File: src/rtl/cpu_ctrl_pkg.sv
// Shared encodings for the hardwired control unit: opcodes, ALU select codes,
// sequencer states and IR field positions. CU_MULDIV_EN enables mul/div decode.
package cpu_ctrl_pkg;

    localparam logic [4:0] OP_ADD  = 5'b00011;
    localparam logic [4:0] OP_SUB  = 5'b00100;
    localparam logic [4:0] OP_SHR  = 5'b00101;
    localparam logic [4:0] OP_SHL  = 5'b00110;
    localparam logic [4:0] OP_ROR  = 5'b00111;
    localparam logic [4:0] OP_ROL  = 5'b01000;
    localparam logic [4:0] OP_AND  = 5'b01001;
    localparam logic [4:0] OP_OR   = 5'b01010;
    localparam logic [4:0] OP_MUL  = 5'b01111;
    localparam logic [4:0] OP_DIV  = 5'b10000;
    localparam logic [4:0] OP_NEG  = 5'b10001;
    localparam logic [4:0] OP_NOT  = 5'b10010;
    localparam logic [4:0] OP_NOP  = 5'b11010;
    localparam logic [4:0] OP_HALT = 5'b11011;

    localparam logic [3:0] ALU_ADD = 4'd0;
    localparam logic [3:0] ALU_SUB = 4'd1;
    localparam logic [3:0] ALU_AND = 4'd2;
    localparam logic [3:0] ALU_OR  = 4'd3;
    localparam logic [3:0] ALU_SHR = 4'd4;
    localparam logic [3:0] ALU_SHL = 4'd5;
    localparam logic [3:0] ALU_ROR = 4'd6;
    localparam logic [3:0] ALU_ROL = 4'd7;
    localparam logic [3:0] ALU_MUL = 4'd8;
    localparam logic [3:0] ALU_DIV = 4'd9;
    localparam logic [3:0] ALU_NEG = 4'd10;
    localparam logic [3:0] ALU_NOT = 4'd11;

    localparam int OP_MSB = 31;
    localparam int OP_LSB = 27;
    localparam int RA_MSB = 26;
    localparam int RA_LSB = 23;
    localparam int RB_MSB = 22;
    localparam int RB_LSB = 19;
    localparam int RC_MSB = 18;
    localparam int RC_LSB = 15;

    typedef enum logic [3:0] {
        ST_RST, ST_T0, ST_T1, ST_T2, ST_T3, ST_T4, ST_T5, ST_T6, ST_HALT
    } state_t;

    typedef enum logic [2:0] {
        CLS_UNDEF, CLS_TWO, CLS_UNARY, CLS_MULDIV, CLS_NOP, CLS_HALT
    } op_class_t;

    // Anything not listed here (including mul/div when disabled) is undefined.
    function automatic op_class_t classify(input logic [4:0] op);
        case (op)
            OP_ADD, OP_SUB, OP_SHR, OP_SHL,
            OP_ROR, OP_ROL, OP_AND, OP_OR: return CLS_TWO;
            OP_NEG, OP_NOT:                return CLS_UNARY;
`ifdef CU_MULDIV_EN
            OP_MUL, OP_DIV:                return CLS_MULDIV;
`endif
            OP_NOP:                        return CLS_NOP;
            OP_HALT:                       return CLS_HALT;
            default:                       return CLS_UNDEF;
        endcase
    endfunction

    function automatic logic [3:0] alu_code(input logic [4:0] op);
        case (op)
            OP_SUB:  return ALU_SUB;
            OP_AND:  return ALU_AND;
            OP_OR:   return ALU_OR;
            OP_SHR:  return ALU_SHR;
            OP_SHL:  return ALU_SHL;
            OP_ROR:  return ALU_ROR;
            OP_ROL:  return ALU_ROL;
            OP_MUL:  return ALU_MUL;
            OP_DIV:  return ALU_DIV;
            OP_NEG:  return ALU_NEG;
            OP_NOT:  return ALU_NOT;
            default: return ALU_ADD;
        endcase
    endfunction

endpackage

File: src/rtl/reg_select_encode.sv
// Turns the Gra/Grb/Grc field select plus Rin/Rout enables into one-hot
// register load and bus-drive vectors; a single shared index keeps each one-hot.
module reg_select_encode (
    input  logic [3:0]  ra,
    input  logic [3:0]  rb,
    input  logic [3:0]  rc,
    input  logic        gra,
    input  logic        grb,
    input  logic        grc,
    input  logic        rin,
    input  logic        rout,
    output logic [15:0] rin_sel,
    output logic [15:0] rout_sel
);

    logic [3:0]  reg_idx;
    logic [15:0] one_hot;

    always_comb begin
        reg_idx = 4'd0;
        if (gra)
            reg_idx = ra;
        else if (grb)
            reg_idx = rb;
        else if (grc)
            reg_idx = rc;
        one_hot  = 16'h0001 << reg_idx;
        rin_sel  = rin  ? one_hot : 16'h0000;
        rout_sel = rout ? one_hot : 16'h0000;
    end

endmodule

File: src/rtl/control_unit.sv
// Hardwired fetch/execute sequencer driving data_path strobes (T0-T6).
// Define CU_MULDIV_EN to decode mul/div and build the T6 state.
module control_unit
    import cpu_ctrl_pkg::*;
(
    input  logic        clk,
    input  logic        reset,
    input  logic        stop,
    input  logic [31:0] IR,
    output logic        PCout,
    output logic        MARin,
    output logic        IncPC,
    output logic        ZIn,
    output logic        ZLowout,
    output logic        ZHighout,
    output logic        PCin,
    output logic        Read,
    output logic        MDRin,
    output logic        MDRout,
    output logic        IRin,
    output logic        Yin,
    output logic        HIin,
    output logic        LOin,
    output logic [15:0] Rin_sel,
    output logic [15:0] Rout_sel,
    output logic [3:0]  ALUselect,
    output logic        Run,
    output logic        ill_op
);

    state_t     state;
    logic       stop_flag;
    op_class_t  op_class;
    logic [3:0] op_alu;
    logic       instr_done;
    logic       gra, grb, grc, rin, rout;
    logic       unused_ir;

    assign op_class  = classify(IR[OP_MSB:OP_LSB]);
    assign op_alu    = alu_code(IR[OP_MSB:OP_LSB]);
    assign unused_ir = ^IR[RC_LSB-1:0];

    // Last execute state of each instruction class; the next edge re-enters T0.
    always_comb begin
        instr_done = 1'b0;
        case (state)
            ST_T3: instr_done = (op_class == CLS_NOP) || (op_class == CLS_UNDEF);
            ST_T4: instr_done = (op_class == CLS_UNARY);
            ST_T5: instr_done = (op_class == CLS_TWO);
`ifdef CU_MULDIV_EN
            ST_T6: instr_done = (op_class == CLS_MULDIV);
`endif
            default: instr_done = 1'b0;
        endcase
    end

    always_ff @(posedge clk) begin
        if (reset) begin
            state     <= ST_RST;
            stop_flag <= 1'b0;
        end else begin
            if (stop)
                stop_flag <= 1'b1;
            if (instr_done) begin
                if (stop_flag) begin
                    state     <= ST_HALT;
                    stop_flag <= 1'b0;
                end else begin
                    state <= ST_T0;
                end
            end else begin
                case (state)
                    ST_RST:  state <= ST_T0;
                    ST_T0:   state <= ST_T1;
                    ST_T1:   state <= ST_T2;
                    ST_T2:   state <= ST_T3;
                    ST_T3:   state <= (op_class == CLS_HALT) ? ST_HALT : ST_T4;
                    ST_T4:   state <= ST_T5;
`ifdef CU_MULDIV_EN
                    ST_T5:   state <= ST_T6;
`endif
                    ST_HALT: state <= ST_HALT;
                    default: state <= ST_RST;
                endcase
            end
        end
    end

    always_comb begin
        {PCout, MARin, IncPC, ZIn, ZLowout, ZHighout, PCin} = '0;
        {Read, MDRin, MDRout, IRin, Yin, HIin, LOin}        = '0;
        {gra, grb, grc, rin, rout} = '0;
        ALUselect = ALU_ADD;
        ill_op    = 1'b0;
        Run       = (state != ST_RST) && (state != ST_HALT);
        case (state)
            ST_T0: {PCout, MARin, IncPC, ZIn} = 4'b1111;
            ST_T1: {ZLowout, PCin, Read, MDRin} = 4'b1111;
            ST_T2: {MDRout, IRin} = 2'b11;
            ST_T3: begin
                case (op_class)
                    CLS_TWO:    begin grb = 1'b1; rout = 1'b1; Yin = 1'b1; end
                    CLS_UNARY:  begin grb = 1'b1; rout = 1'b1; ZIn = 1'b1; ALUselect = op_alu; end
                    CLS_MULDIV: begin gra = 1'b1; rout = 1'b1; Yin = 1'b1; end
                    CLS_UNDEF:  ill_op = 1'b1;
                    default:    ;
                endcase
            end
            ST_T4: begin
                case (op_class)
                    CLS_TWO:    begin grc = 1'b1; rout = 1'b1; ZIn = 1'b1; ALUselect = op_alu; end
                    CLS_UNARY:  begin ZLowout = 1'b1; gra = 1'b1; rin = 1'b1; end
                    CLS_MULDIV: begin grb = 1'b1; rout = 1'b1; ZIn = 1'b1; ALUselect = op_alu; end
                    default:    ;
                endcase
            end
            ST_T5: begin
                case (op_class)
                    CLS_TWO:    begin ZLowout = 1'b1; gra = 1'b1; rin = 1'b1; end
                    CLS_MULDIV: begin ZLowout = 1'b1; LOin = 1'b1; end
                    default:    ;
                endcase
            end
`ifdef CU_MULDIV_EN
            ST_T6: begin
                if (op_class == CLS_MULDIV) begin
                    ZHighout = 1'b1;
                    HIin     = 1'b1;
                end
            end
`endif
            default: ;
        endcase
    end

    reg_select_encode u_reg_select (
        .ra       (IR[RA_MSB:RA_LSB]),
        .rb       (IR[RB_MSB:RB_LSB]),
        .rc       (IR[RC_MSB:RC_LSB]),
        .gra      (gra),
        .grb      (grb),
        .grc      (grc),
        .rin      (rin),
        .rout     (rout),
        .rin_sel  (Rin_sel),
        .rout_sel (Rout_sel)
    );

endmodule

File: config.mk
export PLATFORM = asap7
export DESIGN_NAME = control_unit
export DESIGN_NICKNAME = d
export VERILOG_FILES = /design/src/rtl/cpu_ctrl_pkg.sv /design/src/rtl/reg_select_encode.sv /design/src/rtl/control_unit.sv
export SDC_FILE = /design/constraint.sdc
export NUM_CORES = 1
export LEC_CHECK = 0
export ABC_AREA = 1
export BUFFER_PORTS_ARGS = -buffer_cell BUFx2_ASAP7_75t_R
export CORE_MARGIN = 3
export CORE_UTILIZATION = 51
export CORNER = TC
export CTS_CLUSTER_DIAMETER = 30
export DETAILED_ROUTE_END_ITERATION = 6
export GPL_ROUTABILITY_DRIVEN = 0
export PLACE_DENSITY = 0.95
export SLEW_MARGIN = 20
export SYNTH_ARGS = -nofsm -noshare
export SYNTH_HDL_FRONTEND = slang
export SYNTH_SLANG_ARGS = --single-unit
File: constraint.sdc
# times in ps, capacitances in fF
create_clock -name clk -period 1080 [get_ports clk]
set_input_delay 162 -clock clk [delete_from_list [all_inputs] [get_ports clk]]
set_output_delay 162 -clock clk [all_outputs]
set_load 2 [all_outputs]
==> impl_results.rst, run 1 <==
.. list-table::
   :header-rows: 1

   * - Metric
     - Value
   * - Root buf cell
     - BUFx2_ASAP7_75t_R
   * - Number of cells produced by synthesis
     - 179
   * - Final setup vio count
     - 0
   * - Dominant cells by area after synthesis
     - NOR3x1_ASAP7_75t_R 22%, NAND3x1_ASAP7_75t_R 8.5%, NOR2x1_ASAP7_75t_R 8.4%
   * - Sequential fraction of the synthesis area
     - 7.04%
   * - Most common cell on crit path
     - BUFx2_ASAP7_75t_R
   * - HPWL after DPL
     - approximately 550 µm
   * - Worst path max stage delay
     - 62 ps
   * - DRT Pass-1 Iters
     - 2
   * - Relative area change from synthesis to final layout
     - 26.4%
   * - Nature of the critical path endpoint
     - output pin
   * - Wire length reported by the detailed router
     - 613 µm
   * - Fraction of layout cells with a size suffix above 1
     - between 40% and 50%
   * - Vertical die dimension
     - 12.4 µm
   * - Netlist cell types
     - 28
   * - Port buffer count
     - 68
   * - Min cycle time layout
     - 694 ps
   * - MaxCap Viol Count
     - 0
   * - Detailed-route wire length per cell
     - 2.17 µm
   * - Total clock buffers created by CTS
     - 3
   * - Flop and latch count out of synthesis
     - 5
   * - Clock transition at the registers of the reported paths
     - 13 ps
   * - Bufs and invs on worst path
     - 4
   * - Post-layout net count
     - 275
   * - Global route overflow
     - 0
   * - Number of top-level design ports
     - just under 90
   * - Most common flop cell mapped by yosys
     - DFFHQNx1_ASAP7_75t_R
   * - ANT cells
     - 0
   * - Total clock sinks
     - 5
   * - Number of buffers on the longest clock path
     - 2
   * - Total Routing Usage GR
     - 4.67%
   * - Largest vdd supply drop
     - between 0.3 and 0.4 mV
   * - Clock latency on the worst-skew pair
     - roughly 37 ps
   * - Slew Limit Fails
     - 0
   * - Maximum fanout along the worst path
     - 15
   * - FFs w/ async S/R, synth
     - 0%
   * - Synth cell count leaders
     - 29 x NOR3x1_ASAP7_75t_R, 20 x NOR2x1_ASAP7_75t_R, 17 x NAND2x1_ASAP7_75t_R
   * - Accumulated negative setup slack
     - 0 ps
   * - Horizontal die dimension
     - 12.4 µm
   * - Share of the synthesized area in the top cell type
     - 22.4%
   * - Power per Cell Area
     - 1240 mW/mm²
   * - Number of failing hold endpoints at the final stage
     - 0
   * - Fillers
     - 181
   * - Mean post-synth cell area
     - 0.116 µm²
   * - Leakage component of the power
     - 23.3 nW
   * - Routed Antenna Nets
     - 0
   * - Rel. slew slack
     - around two thirds
   * - Data arrival time at the worst-slack endpoint
     - 532 ps
   * - Vias in the first global route
     - 1699
   * - Row Count
     - 22
   * - Largest net degree at the start of global routing
     - 17
   * - Starting DRT DRC Count
     - 27
   * - Result of the run
     - finished clean
   * - Hold endpoint
     - state[3]$_SDFF_PP0_
   * - Gate family responsible for the most delay along the worst path
     - simple AND/OR/NAND/NOR gates
   * - Setup repair after global routing missed its margin
     - no
   * - Post CTS Setup Buffer Count
     - 0
   * - H-tree depth reported by CTS
     - 1
   * - Register-to-register setup slack
     - roughly 780 ps
   * - Startpoint type of the worst setup path
     - input pin
   * - Hold wc startpoint
     - stop_flag$_SDFF_PP0_
   * - Core region area
     - ~38 µm²
   * - FMAX
     - 1440 MHz
   * - Number of synthesis warnings
     - 1
   * - Initial core utilization
     - 55.2%
   * - Transition time at the pin with the least slew margin
     - 111 ps
   * - Via total after detailed routing
     - 1748
   * - TritonCTS clock tree
     - done
   * - Final clock skew
     - about 2.5 ps
   * - Combined area of all synthesized cells
     - 20.7 µm²
   * - Fin Hold WS
     - 74.3 ps
   * - Data required time at the worst endpoint
     - 918 ps
   * - Class of the most critical hold timing path
     - flop to flop
   * - Number of gates resized after cts
     - 0
   * - DRC violations left
     - 0
   * - Most repeated cell in the gate-level netlist after synthesis
     - NOR3x1_ASAP7_75t_R
   * - Average via count per standard cell
     - approximately 6
   * - WHS Path Cells
     - 3
   * - Terminus of the critical flop-to-flop path
     - stop_flag$_SDFF_PP0_
   * - Cell count of the worst reg-to-reg path
     - 9
   * - List of cells traversed by the critical path
     - BUFx2 > INVx1 > NAND2x2 > NOR2x2 > OAI21x1 > AOI21x1 > NAND2x1 > NAND3x2 > INVx4 > NAND3x1 > NOR2x1 > BUFx2
   * - Critical path's slowest cell
     - NAND3x2_ASAP7_75t_R
   * - Largest area contributor in the synthesized netlist
     - NOR3x1_ASAP7_75t_R
   * - Crit Reg-Reg Startpoint
     - state[0]$_SDFF_PP0_
   * - Part of the cycle the worst path needs
     - 64.2%
   * - Type of the worst setup path
     - input pin to output pin
   * - Hold bufs inserted after CTS
     - 0
   * - Die area
     - 153 µm²
   * - First-pass GRT wire length
     - approximately 900 µm
[cell families (layout without fill, tap and decap cells)]
family                 count (synthesis)  in the layout  synth area share [%]
AND/OR/NAND/NOR                      111            111                  66.4
flip-flops                             5              5                  7.04
other                                  1              3                 0.211
XOR/XNOR                               2              2                  1.55
buffers and inverters                 37             95                  12.5
AO/OA/AOI/OAI                         23             23                  12.2
[power breakdown]
group	switching [mW]	leakage, nW	total (mW)	internal (mW)
clock	0.00267	0.512	0.00935	0.00668
sequential	0.000591	1.12	0.00694	0.00635
combinational	0.00973	21.6	0.0163	0.00651
[tightest hold or removal path, cell delays in order, from the launching register on]
cell and delay (ps):
DFFHQNx1_ASAP7_75t_R 48, INVx1_ASAP7_75t_R 11, NAND2x1_ASAP7_75t_R 17, AOI21x1_ASAP7_75t_R 11
[worst max path at each step]
stage	slack, ps	startpoint	to	cells after the start
2_1_floorplan	511	IR[27]	Rin_sel[4]	9
3_3_place_gp	390	IR[31]	Rin_sel[10]	11
3_5_place_dp	387	IR[29]	Rout_sel[0]	12
4_1_cts	387	IR[29]	Rout_sel[0]	12
5_1_grt	372	IR[29]	Rout_sel[0]	12
6_report	386	IR[29]	Rout_sel[0]	12
[final cells by class]
class | count | area, µm² | share of cell area [%]
timing repair buffer | 70 | 5.25 | 20.0
clock buffer | 4 | 0.423 | 1.61
inverter | 21 | 1.02 | 3.90
tap | 44 | 1.28 | 4.90
sequential | 5 | 1.46 | 5.57
multi-input combinational | 136 | 16.6 | 63.5
tie | 3 | 0.131 | 0.501
[flip-flops by register name, summed over array words and instances (netlist names)]
signal,cells
stop_flag,1
state,4
[per-stage QoR]
stage	utilization (%)	cells	setup WS (ps)	instance area (µm²)	power [mW]
final	69.8	283	386	26.2	0.0326
after global routing	69.8	283	372	26.2	0.0337
after CTS	69.8	283	387	26.2	0.0327
after detailed placement	68.6	279	387	25.8	0.0235
after global placement	67.9	277	390	25.5	0.0233
after floorplan	-	181	511	20.8	0.0197
[per-layer routing]
metal | wire length (µm) | GRT usage, % | up-vias
M2 | 184 | 7.82 | 907
M3 | 265 | 8.97 | 106
M1 | - | - | 695
M6 | 0 | 0 | 0
M5 | 70 | 3.01 | 0
M7 | 0 | 0 | -
M4 | 92 | 3.24 | 40
[placed cells by master, fill, tap and decap left out, types with 5 or more instances in the layout]
cell,count
AND2x2_ASAP7_75t_R,6
NOR2x1_ASAP7_75t_R,20
NAND2x1_ASAP7_75t_R,17
AOI21x1_ASAP7_75t_R,11
NOR3x1_ASAP7_75t_R,29
BUFx2_ASAP7_75t_R,71
OR3x1_ASAP7_75t_R,7
AND3x1_ASAP7_75t_R,8
NAND3x1_ASAP7_75t_R,11
DFFHQNx1_ASAP7_75t_R,5
INVx1_ASAP7_75t_R,16
OAI21x1_ASAP7_75t_R,5
Power figures use the tool's default switching activity.
==> run 2, diff against run 1 <==
- ABC_AREA: 1 -> 0
- CORE_UTILIZATION: 51 -> 43
- PLACE_DENSITY: 0.95 -> 0.93
- clock period: 1080 -> 680 ps (I/O delays scaled with it)
==> run 2 against run 1 <==
- area after synthesis down 26%
- combinational power up 57%
- utilization down 10 points
- sequential power up 80%
- sequential share of layout area up 1.7 points
- flip-flop and latch count unchanged
- routed wire length down 11%
- power up 46%
- clock power about the same
- via count down 7.4%
- critical endpoint is now Rout_sel[12]
- non-clock buffer count down 2
- critical path type unchanged
==> impl_results.rst, run 2 <==
.. list-table::
   :header-rows: 1

   * - Metric
     - Value
   * - H-tree depth reported by CTS
     - 1
   * - Setup repair after global routing missed its margin
     - no
   * - Rel. slew slack
     - 67.7%
   * - Routed length on M4
     - roughly 110 µm
   * - Fillers
     - 231
   * - Horizontal die dimension
     - 12.0 µm
   * - Gr busiest metal
     - M2
   * - Clock transition at the registers of the reported paths
     - 12 ps
   * - Most common cell after layout, fill and taps aside
     - BUFx2_ASAP7_75t_R
   * - Data required time at the worst endpoint
     - 578 ps
   * - Initial core utilization
     - 45.8%
   * - MaxCap Viol Count
     - 0
   * - Most repeated cell in the gate-level netlist after synthesis
     - AND3x1_ASAP7_75t_R
   * - Starting DRT DRC Count
     - 123
   * - Hold bufs inserted after CTS
     - 0
   * - Power per Cell Area
     - 2380 mW/mm²
   * - Post-layout net count
     - between 200 and 250
   * - Commonest cells after routing, fill and taps aside
     - 72 x BUFx2_ASAP7_75t_R, 21 x AND3x1_ASAP7_75t_R, 18 x AND4x1_ASAP7_75t_R
   * - Largest vdd supply drop
     - 1.48 mV
   * - HPWL after DPL
     - 472 µm
   * - ANT cells
     - 0
   * - Core region area
     - 33.4 µm²
   * - Flip-flop count of the largest register after layout
     - 4
   * - Netlist cell types
     - 30
   * - Number of cells produced by synthesis
     - 147
   * - Final Core Density
     - between 50% and 60%
   * - Timing startpoint of the critical path
     - IR[27]
   * - Share of the synthesized area in the top cell type
     - roughly an eighth
   * - Maximum fanout along the worst path
     - 12
   * - Leading registers by flop count
     - state x4, stop_flag x1
   * - Class of the most critical hold timing path
     - flop to flop
   * - Clock latency on the worst-skew pair
     - roughly 35 ps
   * - Total clock sinks
     - 5
   * - Slew Limit Fails
     - 0
   * - Synth cell count leaders
     - 21 x AND3x1_ASAP7_75t_R, 18 x AND4x1_ASAP7_75t_R, 13 x BUFx2_ASAP7_75t_R
   * - Number of gates resized after cts
     - 0
   * - Finished Layout Cells
     - 242
   * - Number of failing hold endpoints at the final stage
     - 0
   * - Most common flop cell mapped by yosys
     - DFFHQNx1_ASAP7_75t_R
   * - DRC violations left
     - 0
   * - Combined area of all synthesized cells
     - 15.3 µm²
   * - Largest net degree at the start of global routing
     - 17
   * - Number of synthesis warnings
     - 1
   * - M2 global-route usage
     - 8.67%
   * - Global routing usage on M3
     - 6.91%
   * - Detailed-route wire length per cell
     - between 2 and 2.5 µm
   * - FFs w/ async S/R, synth
     - 0%
   * - Average via count per standard cell
     - 6.69
   * - Leakage component of the power
     - slightly below 20 nW
   * - Transition time at the pin with the least slew margin
     - 103 ps
   * - Via total after detailed routing
     - 1618
   * - Type of the worst setup path
     - input pin to output pin
   * - Flop and latch count out of synthesis
     - 5
   * - Result of the run
     - finished clean
   * - Count of placed standard cells including taps
     - 238
   * - Startpoint type of the worst setup path
     - input pin
   * - First-pass GRT wire length
     - about 770 µm
   * - Global route overflow
     - 0
   * - Dominant cells by area after synthesis
     - AND3x1_ASAP7_75t_R 12%, AND4x1_ASAP7_75t_R 12%, DFFHQNx1_ASAP7_75t_R 9.5%
   * - Routed Antenna Nets
     - 0
   * - Post CTS Setup Buffer Count
     - 0
   * - Root buf cell
     - BUFx2_ASAP7_75t_R
   * - M3 wire length
     - 199 µm
   * - Crit Reg-Reg Startpoint
     - state[1]$_SDFF_PP0_
   * - Accumulated negative setup slack
     - 0 ps
   * - TritonCTS clock tree
     - done
   * - Register name with the most flops
     - state
   * - Hold wc startpoint
     - stop_flag$_SDFF_PP0_
   * - Mean post-synth cell area
     - 0.104 µm²
   * - Vertical die dimension
     - 12.0 µm
   * - Die area
     - roughly 140 µm²
   * - Number of buffers on the longest clock path
     - 2
   * - Part of the cycle the worst path needs
     - 74.9%
   * - Data arrival time at the worst-slack endpoint
     - 407 ps
   * - Nature of the critical path endpoint
     - output pin
   * - Largest area contributor in the synthesized netlist
     - AND3x1_ASAP7_75t_R
   * - Total Routing Usage GR
     - 4.27%
   * - Relative area change from synthesis to final layout
     - 30.6%
   * - Fraction of layout cells with a size suffix above 1
     - 47.0%
   * - Routing usage on M4
     - 3.91%
   * - Wire length reported by the detailed router
     - 543 µm
   * - Total chip power
     - 0.0475 mW
   * - Final clock skew
     - 1.37 ps
   * - Min cycle time layout
     - approximately 500 ps
   * - FMAX
     - 1960 MHz
   * - Sequential fraction of the synthesis area
     - under 10%
   * - M2 wire length
     - 193 µm
   * - Row Count
     - 21
   * - Final setup vio count
     - 0
   * - Port buffer count
     - 68
   * - DRT Pass-1 Iters
     - 3
   * - Total clock buffers created by CTS
     - 3
   * - Vias in the first global route
     - 1466
   * - Number of top-level design ports
     - 87
## run 2: changes by cell type in the layout (fill, tap and decap cells not counted), sizes merged, moves of 8 or more
cell   previous run  this run
INV              21        13
AND5              0        11
AND3              8        21
NOR3             29         0
AND4              0        18
NAND2            21         3
NAND3            14         0
NOR2             24         3
## run 2: path summary, 6_finish.rpt
kind	to	slack, ps	cells past startpoint
min	state[3]$_SDFF_PP0_	73	2
max	Rout_sel[12]	171	8
max reg2reg	stop_flag$_SDFF_PP0_	408	6
min reg2reg	state[3]$_SDFF_PP0_	73	2
## run 2: per-layer routing
layer,vias up,part of all wire (%)
M1,659,-
M2,809,36
M3,121,37
M4,29,20
M5,0,8.1
M6,0,0
M7,-,0
## run 2: power breakdown
part	switching, mW	internal (mW)	total [mW]
clock	0.00350	0.00588	0.00938
combinational	0.0141	0.0115	0.0256
sequential	0.00212	0.0104	0.0125
## run 2: final cells by class
cell class / count / area, µm² / share of cell area, %
multi-input cells: 107 / 11.3 / 56.7
tie cells: 3 / 0.131 / 0.657
well taps: 42 / 1.22 / 6.14
repair buffers: 68 / 4.96 / 24.8
flip-flops and latches: 5 / 1.46 / 7.30
inverters: 13 / 0.583 / 2.92
clock buffers: 4 / 0.292 / 1.46
## run 2: cells by family (layout without fill, tap and decap cells)
family / count (synthesis) / after routing / share of synthesized area [%]
flip-flops: 5 / 5 / 9.54
other: 1 / 3 / 0.286
AND/OR/NAND/NOR: 72 / 72 / 46.9
buffers and inverters: 34 / 85 / 16.1
XOR/XNOR: 3 / 3 / 3.24
AO/OA/AOI/OAI: 32 / 32 / 24.0
## run 2: critical path: stages
cell                 delay [ps]
BUFx2_ASAP7_75t_R            26
XOR2x2_ASAP7_75t_R           32
AND3x1_ASAP7_75t_R           21
OR3x2_ASAP7_75t_R            46
AO32x1_ASAP7_75t_R           55
AOI21x1_ASAP7_75t_R          49
AND5x1_ASAP7_75t_R           50
BUFx2_ASAP7_75t_R            24
## run 2: metrics by stage
| stage | hold WS (ps) | worst slack [ps] | area [µm²] |
|---|---|---|---|
| finish | 72.9 | 171 | 20.0 |
| detailed placement | 73.4 | 172 | 19.7 |
| global route | 76.8 | 158 | 20.0 |
| CTS | 73.5 | 172 | 20.0 |
| floorplan | 67.6 | 225 | 15.4 |
| global placement | 70.9 | 174 | 19.7 |
